## config.mk

```make
export PLATFORM = ihp-sg13g2
export DESIGN_NAME = uart_tx_async
export DESIGN_NICKNAME = d
export VERILOG_FILES = /design/src/rtl/uart_tx_async.sv
export SDC_FILE = /design/constraint.sdc
export NUM_CORES = 1
export LEC_CHECK = 0
export CELL_PAD_IN_SITES_DETAIL_PLACEMENT = 1
export CELL_PAD_IN_SITES_GLOBAL_PLACEMENT = 1
export CORE_MARGIN = 17
export CORE_UTILIZATION = 54
export CTS_CLUSTER_SIZE = 6
export DETAILED_ROUTE_END_ITERATION = 10
export DONT_BUFFER_PORTS = 1
export PLACE_DENSITY_LB_ADDON = 0.25
export REMOVE_ABC_BUFFERS = 1
export SYNTH_ARGS = -nofsm -noshare
export SYNTH_HDL_FRONTEND = slang
export SYNTH_SLANG_ARGS = --single-unit
```

## constraint.sdc

```tcl
create_clock -name clk -period 2.8 [get_ports clk]
set_clock_uncertainty 0.2 [all_clocks]
set_input_delay 0.14 -clock clk [delete_from_list [all_inputs] [get_ports clk]]
set_output_delay 0.14 -clock clk [all_outputs]
set_load 0.03 [all_outputs]
```

## src/rtl/uart_tx_async.sv

```systemverilog
// UART transmitter: start bit, 7/8 data bits LSB-first, optional parity, stop bit(s), 16x baud enable.
// Optional macro UART_TX_TWO_STOP_EN adds the stop2_i input for a two-stop-bit frame.
module uart_tx_async #(
  parameter int TX_FIFO = 0
) (
  input  logic       clk,
  input  logic       rst_n,
  input  logic       baud_en_i,
  input  logic       bit8_i,
  input  logic       parity_en_i,
  input  logic       odd_n_even_i,
`ifdef UART_TX_TWO_STOP_EN
  input  logic       stop2_i,
`endif
  input  logic       wen_i,
  input  logic [7:0] data_in_i,
  input  logic       fifo_empty_i,
  output logic       fifo_rd_o,
  output logic       txrdy_o,
  output logic       tx_busy_o,
  output logic       tx_o
);

  // state    | meaning
  // S_IDLE   | line idle, waiting for a full hold register
  // S_START  | driving the start bit
  // S_DATA   | shifting data bits out LSB-first
  // S_PARITY | driving the parity bit
  // S_STOP   | driving the stop bit(s)
  typedef enum logic [2:0] {S_IDLE, S_START, S_DATA, S_PARITY, S_STOP} state_t;

  state_t      state_q, state_d;
  logic [3:0]  smp_q, smp_d;
  logic [2:0]  bit_q, bit_d;
  logic [7:0]  shift_q, shift_d;
  logic [7:0]  hold_q, hold_d;
  logic        hold_full_q, hold_full_d;
  logic        fifo_rd_q, fifo_rd_d;
  logic        tx_q, tx_d;
  logic        bit8_q, bit8_d;
  logic        par_en_q, par_en_d;
  logic        par_q, par_d;

  logic        boundary;
  logic        stop_last;
  logic        transfer;
  logic        hold_load;
  logic [7:0]  par_mask;

  assign boundary = baud_en_i && (smp_q == 4'd15);

`ifdef UART_TX_TWO_STOP_EN
  logic stop2_q;
  logic stop_second_q;

  always_ff @(posedge clk or negedge rst_n) begin
    if (!rst_n) begin
      stop2_q       <= 1'b0;
      stop_second_q <= 1'b0;
    end else if (transfer) begin
      stop2_q       <= stop2_i;
      stop_second_q <= 1'b0;
    end else if (state_q == S_STOP && boundary && !stop_last) begin
      stop_second_q <= 1'b1;
    end
  end

  assign stop_last = !stop2_q || stop_second_q;
`else
  assign stop_last = 1'b1;
`endif

  // A transfer fires from IDLE on any enable, or straight out of the final stop boundary.
  assign transfer = hold_full_q && baud_en_i &&
                    ((state_q == S_IDLE) || (state_q == S_STOP && boundary && stop_last));

  assign hold_load = (TX_FIFO != 0) ? fifo_rd_q : (wen_i && !hold_full_q);
  assign par_mask  = bit8_i ? 8'hFF : 8'h7F;

  always_comb begin
    hold_d      = hold_q;
    hold_full_d = hold_full_q;
    fifo_rd_d   = 1'b0;
    if (transfer) begin
      hold_full_d = 1'b0;
    end else if (hold_load) begin
      hold_d      = data_in_i;
      hold_full_d = 1'b1;
    end
    if (TX_FIFO != 0) begin
      fifo_rd_d = (state_q == S_IDLE) && !fifo_empty_i && !hold_full_q && !fifo_rd_q;
    end
  end

  always_comb begin
    state_d  = state_q;
    smp_d    = smp_q;
    bit_d    = bit_q;
    shift_d  = shift_q;
    tx_d     = tx_q;
    bit8_d   = bit8_q;
    par_en_d = par_en_q;
    par_d    = par_q;

    if (state_q != S_IDLE && baud_en_i) begin
      smp_d = smp_q + 4'd1;
    end

    case (state_q)
      S_IDLE: ;
      S_START: begin
        if (boundary) begin
          state_d = S_DATA;
          tx_d    = shift_q[0];
          shift_d = {1'b0, shift_q[7:1]};
          bit_d   = 3'd0;
        end
      end
      S_DATA: begin
        if (boundary) begin
          if (bit_q == (bit8_q ? 3'd7 : 3'd6)) begin
            if (par_en_q) begin
              state_d = S_PARITY;
              tx_d    = par_q;
            end else begin
              state_d = S_STOP;
              tx_d    = 1'b1;
            end
          end else begin
            bit_d   = bit_q + 3'd1;
            tx_d    = shift_q[0];
            shift_d = {1'b0, shift_q[7:1]};
          end
        end
      end
      S_PARITY: begin
        if (boundary) begin
          state_d = S_STOP;
          tx_d    = 1'b1;
        end
      end
      S_STOP: begin
        if (boundary && stop_last) begin
          state_d = S_IDLE;
          tx_d    = 1'b1;
        end
      end
      default: state_d = S_IDLE;
    endcase

    // Frame configuration and parity are frozen here so mid-frame changes wait for the next frame.
    if (transfer) begin
      state_d  = S_START;
      smp_d    = 4'd0;
      tx_d     = 1'b0;
      shift_d  = hold_q;
      bit8_d   = bit8_i;
      par_en_d = parity_en_i;
      par_d    = (^(hold_q & par_mask)) ^ odd_n_even_i;
    end
  end

  always_ff @(posedge clk or negedge rst_n) begin
    if (!rst_n) begin
      state_q     <= S_IDLE;
      smp_q       <= 4'd0;
      bit_q       <= 3'd0;
      shift_q     <= 8'd0;
      hold_q      <= 8'd0;
      hold_full_q <= 1'b0;
      fifo_rd_q   <= 1'b0;
      tx_q        <= 1'b1;
      bit8_q      <= 1'b0;
      par_en_q    <= 1'b0;
      par_q       <= 1'b0;
    end else begin
      state_q     <= state_d;
      smp_q       <= smp_d;
      bit_q       <= bit_d;
      shift_q     <= shift_d;
      hold_q      <= hold_d;
      hold_full_q <= hold_full_d;
      fifo_rd_q   <= fifo_rd_d;
      tx_q        <= tx_d;
      bit8_q      <= bit8_d;
      par_en_q    <= par_en_d;
      par_q       <= par_d;
    end
  end

  assign fifo_rd_o = fifo_rd_q;
  assign txrdy_o   = (TX_FIFO != 0) ? !fifo_empty_i : !hold_full_q;
  assign tx_busy_o = (state_q != S_IDLE);
  assign tx_o      = tx_q;

endmodule

```

==> impl_metrics.env, run 1 <==
export IMPL_cts_htree_levels=3
export IMPL_drt_pass1_iter_count=4
export IMPL_drc=0
export IMPL_worst_slack_ns=1.02
export IMPL_cts_root_buffer_cell="buf_4"
export IMPL_finalWeightedCongestion=0.500
export IMPL_drive_gt1_share_pct=7.07
export IMPL_antenna_found_initial=0
export IMPL_fmax_mhz=563
export IMPL_finalSetupViolCount=0
export IMPL_wire_per_inst_um=32.5
export IMPL_ant_nets=0
export IMPL_ctsResizeCount=0
export IMPL_fin_setup_tns_ns=0
export IMPL_cap_violations=0
export IMPL_required_ns=2.69
export IMPL_critPathKind="register to register"
export IMPL_vias_per_cell=7.05
export IMPL_layout_common_cells="dfrbpq_1, mux2_1, nand2_1"
export IMPL_internal_power_mw=1.15
export IMPL_p_clk_share_pct=14.7
export IMPL_multi_input_area_mm2=0.00132
export IMPL_initial_core_util_pct=56.1
export IMPL_antenna_diode_count=0
export IMPL_worst_setup_path_start_kind="register"
export IMPL_worst_pin_slew_ns=0.510
export IMPL_grt_start_max_net_pins=32
export IMPL_post_route_util_pct=62.2
export IMPL_dieArea_mm2=0.0117
export IMPL_cts_sinks=31
export IMPL_cts_buffers=9
export IMPL_whs_ns=0.0682
export IMPL_place_ws_ns=1.09
export IMPL_grt_pass1_wl_um=8280
export IMPL_pwr_share_comb_pct=27.0
export IMPL_layout_min_cycle_time_ns=1.78
export IMPL_fp_dieH_um=108
export IMPL_seq_power_share_pct=58.3
export IMPL_period_share_pct=63.5
export IMPL_first_global_vias=1267
export IMPL_finalHoldViolations=0
export IMPL_ys_types=29
export IMPL_p_leak_nw=128
export IMPL_hp_class="primary input to register"
export IMPL_final_cell_area_mm2=0.00330
export IMPL_vdd_ir_drop_max_mv=6.45
export IMPL_nFillCells=323
export IMPL_wl_um=5970
export IMPL_synth_ff_type="dfrbpq_1"
export IMPL_ys_seq_area_share_pct=51.0
export IMPL_taps=0
export IMPL_status="complete, no violations"
export IMPL_synth_seq_cells=31
export IMPL_dp_hpwl_um=3400
export IMPL_path_clk_slew_ns=0.04
export IMPL_num_io_pins=20
export IMPL_fp_dieW_um=108
export IMPL_sw_frac_of_total_pct=26.4
export IMPL_max_slew_margin_rel_pct=79.7
export IMPL_drv_fanout=0
export IMPL_core_mm2=0.00531
export IMPL_path_max_fanout=8
export IMPL_layout_nets=201
export IMPL_clock_latency_ns=0.22
export IMPL_placed_cells=156
export IMPL_gr_total_overflow=0
export IMPL_postCtsHoldBufs=14
export IMPL_crit_path_end_kind="register"
export IMPL_syn_inst=161
export IMPL_cts_buffer_depth=2
export IMPL_seqCellArea_mm2=0.00152
export IMPL_fin_cells=184
export IMPL_netlist_area_mm2=0.00298
export IMPL_rows=19
export IMPL_layout_commonest_cell="dfrbpq_1"
export IMPL_vias=1297
export IMPL_p_sw_uw=412
export IMPL_syn2layout_area_growth_pct=10.9
export IMPL_postCtsSetupBuffers=0
export IMPL_p_total_mw=1.56
export IMPL_slew_violations=0
export IMPL_placed_cell_area_mm2=0.00291
export IMPL_powerDensity_mw_per_mm2=473
export IMPL_drt_iter0_markers=99
export IMPL_track_usage_pct=6.51
export IMPL_synth_area_per_cell_um2=18.5
export IMPL_cts_tree="built"
export IMPL_rsz0062_at_grt="false"
export IMPL_arrival_ns=1.67
export IMPL_ys_warn_count=1
export IMPL_io_buffers=0
-- power groups by stage --
stage          combinational, mW  clock, mW  sequential, mW
2_1_floorplan              0.314          0           0.885
3_3_place_gp               0.362          0           0.898
3_5_place_dp               0.381          0           0.905
4_1_cts                    0.402      0.225           0.899
5_1_grt                    0.464      0.252           0.923
6_report                   0.422      0.230           0.911
-- cell type report --
| cell class | instances | area share [%] |
|---|---|---|
| Sequential cell | 31 | 46.0 |
| Multi-Input combinational cell | 114 | 40.0 |
| Timing Repair Buffer | 22 | 8.68 |
| Clock buffer | 9 | 3.96 |
| Inverter | 6 | 0.989 |
| Tie cell | 1 | 0.220 |
| Clock inverter | 1 | 0.165 |
-- routing by layer --
layer | vias to the layer above | part of all wire, % | routed length, µm | global-route usage (%)
Metal5 | - | 0 | 0 | 0
Metal4 | 0 | 4.2 | 252 | 0
Metal3 | 41 | 42 | 2500 | 9.17
Metal2 | 634 | 54 | 3220 | 18.1
Metal1 | 622 | - | - | -
-- synthesized netlist by cell type, types with 2 or more instances --
library cell | count | area [µm²]
a21o_1 | 5 | 63.5
nand2b_1 | 2 | 18.1
and2_1 | 6 | 54.4
mux2_2 | 2 | 39.9
nand3_1 | 4 | 36.3
a21oi_1 | 8 | 72.6
nand3b_1 | 2 | 25.4
nor3_1 | 6 | 54.4
o21ai_1 | 14 | 127
buf_4 | 2 | 29.0
nor2b_1 | 4 | 36.3
nand2_1 | 15 | 109
nand4_1 | 2 | 21.8
mux2_1 | 21 | 381
nor2_1 | 5 | 36.3
or2_1 | 2 | 18.1
xnor2_1 | 10 | 145
buf_1 | 5 | 36.3
inv_1 | 6 | 32.7
dfrbpq_1 | 31 | 1520
-- logic make-up after synthesis --
family | after synthesis | share of synthesized area, %
buffers and inverters | 15 | 4.39
other | 1 | 0.244
multiplexers | 23 | 14.1
XOR/XNOR | 10 | 4.88
flip-flops | 31 | 51.0
AO/OA/AOI/OAI | 30 | 10.3
AND/OR/NAND/NOR | 51 | 15.1
-- worst paths after layout --
kind / startpoint / to / slack (ns) / depth (start not counted)
setup / recovery: state_q[2]$_DFFE_PN0P_ / smp_q[1]$_DFFE_PN0P_ / 1.02 / 6
hold / removal: baud_en_i / smp_q[3]$_DFFE_PN0P_ / 0.07 / 3
setup reg to reg: state_q[2]$_DFFE_PN0P_ / smp_q[1]$_DFFE_PN0P_ / 1.02 / 6
hold reg to reg: state_q[2]$_DFFE_PN0P_ / state_q[1]$_DFFE_PN0P_ / 0.10 / 1
max in group asynchronous: rst_n / shift_q[7]$_DFFE_PN0P_ / 1.54 / 3
min in group asynchronous: rst_n / tx_o$_DFFE_PN1P_ / 0.27 / 1
-- state kept, by name, indices dropped and copies added (netlist names) --
register,flops
hold_q,8
shift_q,8
smp_q,4
bit_q,3
state_q,3
bit8_q,1
hold_full_q,1
par_en_q,1
par_q,1
tx_o,1
-- critical path, cell delays in order, from the launching register on --
cell and delay, ns:
dfrbpq_1 0.21, buf_1 0.17, or3_1 0.28, o21ai_1 0.39, nor3_1 0.13, o21ai_1 0.16, nand2_1 0.11
(Power assumes the default switching activity.)
==> run 2: changes to the inputs <==
- CORE_UTILIZATION: 54 -> 45
- clock period: 2.8 -> 1.5 ns (I/O delays scaled with it)
==> impl_metrics.env, run 2 (synthesized netlist as in run 1, its figures left out) <==
export IMPL_status="complete, no violations"
export IMPL_gr_total_overflow=0
export IMPL_pwr_share_comb_pct=26.9
export IMPL_dp_hpwl_um=3590
export IMPL_finalHoldViolations=0
export IMPL_fin_setup_tns_ns=0
export IMPL_first_global_vias=1323
export IMPL_cts_buffers=9
export IMPL_layout_common_cells="dfrbpq_1, mux2_1, buf_1"
export IMPL_wl_um=5170
export IMPL_track_usage_pct=5.63
export IMPL_crit_path_end_kind="register"
export IMPL_antenna_found_initial=0
export IMPL_drc=0
export IMPL_p_sw_uw=704
export IMPL_required_ns=1.40
export IMPL_grt_pass1_wl_um=8370
export IMPL_syn2layout_area_growth_pct=14.6
export IMPL_fin_cells=197
export IMPL_drv_fanout=0
export IMPL_core_mm2=0.00640
export IMPL_internal_power_mw=2.17
export IMPL_fp_dieH_um=115
export IMPL_io_buffers=0
export IMPL_seq_power_share_pct=58.7
export IMPL_fp_dieW_um=115
export IMPL_vias=1237
export IMPL_cts_tree="built"
export IMPL_p_clk_share_pct=14.4
export IMPL_rows=21
export IMPL_fmax_mhz=706
export IMPL_hp_class="primary input to register"
export IMPL_top_regs="hold_q x8, shift_q x8, smp_q x4"
export IMPL_clock_latency_ns=0.22
export IMPL_path_clk_slew_ns=0.04
export IMPL_critPathKind="register to register"
export IMPL_antenna_diode_count=0
export IMPL_drt_iter0_markers=75
export IMPL_p_leak_nw=190
export IMPL_rsz0062_at_grt="false"
export IMPL_layout_nets=214
export IMPL_arrival_ns=1.32
export IMPL_cts_sinks=31
export IMPL_num_io_pins=20
export IMPL_finalSetupViolCount=0
export IMPL_slew_violations=0
export IMPL_vdd_ir_drop_max_mv=4.01
export IMPL_layout_min_cycle_time_ns=1.42
export IMPL_cts_root_buffer_cell="buf_4"
export IMPL_sw_frac_of_total_pct=24.5
export IMPL_placed_cells=165
export IMPL_whs_ns=0.0675
export IMPL_powerDensity_mw_per_mm2=842
export IMPL_period_share_pct=94.4
export IMPL_initial_core_util_pct=46.5
export IMPL_nFillCells=416
export IMPL_worst_setup_path_start_kind="register"
export IMPL_ant_nets=0
export IMPL_worst_pin_slew_ns=0.305
export IMPL_cts_htree_levels=3
export IMPL_cts_buffer_depth=2
export IMPL_wire_per_inst_um=26.2
export IMPL_cap_violations=0
export IMPL_layout_commonest_cell="dfrbpq_1"
export IMPL_grt_start_max_net_pins=32
export IMPL_dieArea_mm2=0.0133
export IMPL_finalWeightedCongestion=0.495
export IMPL_taps=0
export IMPL_drt_pass1_iter_count=4
export IMPL_vias_per_cell=6.28
export IMPL_path_max_fanout=6
export IMPL_drive_gt1_share_pct=8.63
export IMPL_max_slew_margin_rel_pct=87.8
==> run 2: worst paths after layout <==
check	from	endpoint	slack, ns	cells after the start
max	smp_q[0]$_DFFE_PN0P_	shift_q[6]$_DFFE_PN0P_	0.08	7
min	odd_n_even_i	par_q$_DFFE_PN0P_	0.07	5
max reg2reg	smp_q[0]$_DFFE_PN0P_	shift_q[6]$_DFFE_PN0P_	0.08	7
min reg2reg	par_q$_DFFE_PN0P_	par_q$_DFFE_PN0P_	0.09	2
max in group asynchronous	rst_n	smp_q[0]$_DFFE_PN0P_	0.27	4
min in group asynchronous	rst_n	shift_q[0]$_DFFE_PN0P_	0.28	2
==> run 2: repair_timing <==
| item | in CTS | in global routing |
|---|---|---|
| resized for setup | 0 | 1 |
| setup buffers | 0 | 4 |
| setup endpoints to repair | 0 | 14 |
| hold endpoints to repair | 49 | 0 |
| hold buffers | 13 | 0 |
==> run 2: cell type report <==
cell class	count	area (µm²)	share of cell area (%)
multi-input combinational	114	1330	38.9
sequential	31	1520	44.5
clock buffer	9	131	3.83
timing repair buffer	35	388	11.4
tie	1	7.26	0.213
inverter	6	32.7	0.957
clock inverter	1	5.44	0.160
==> run 2: power by group through the flow <==
stage | sequential [mW] | combinational (mW) | clock (mW)
6_report | 1.69 | 0.773 | 0.414
3_5_place_dp | 1.70 | 0.725 | 0
4_1_cts | 1.69 | 0.760 | 0.427
2_1_floorplan | 1.65 | 0.586 | 0
3_3_place_gp | 1.68 | 0.700 | 0
5_1_grt | 1.72 | 0.861 | 0.460
==> run 2: routing by layer <==
metal   wire [µm]  up-vias  global-route usage [%]
Metal1          -      654                       -
Metal2       2820      556                    14.3
Metal3       2230       27                    8.78
Metal4        116        0                   0.141
Metal5          0        -                       0
==> run 2: critical path: stages, from the launching register on <==
cell and delay, ns:
dfrbpq_1 0.23, nand3_1 0.11, buf_4 0.10, or2_1 0.12, a21o_2 0.15, buf_1 0.13, mux2_1 0.15, mux2_1 0.11
==> run 2: metrics by stage <==
step | total power [mW] | setup slack (ns) | area (µm²) | utilization, %
global route | 3.04 | 0.00271 | 3410 | 53.3
finish | 2.87 | 0.0844 | 3410 | 53.3
floorplan | 2.24 | 0.0686 | 2880 | -
detailed placement | 2.43 | 0.0188 | 2980 | 46.6
global placement | 2.38 | 0.0160 | 2980 | 46.6
CTS | 2.88 | 0.00120 | 3330 | 52.0
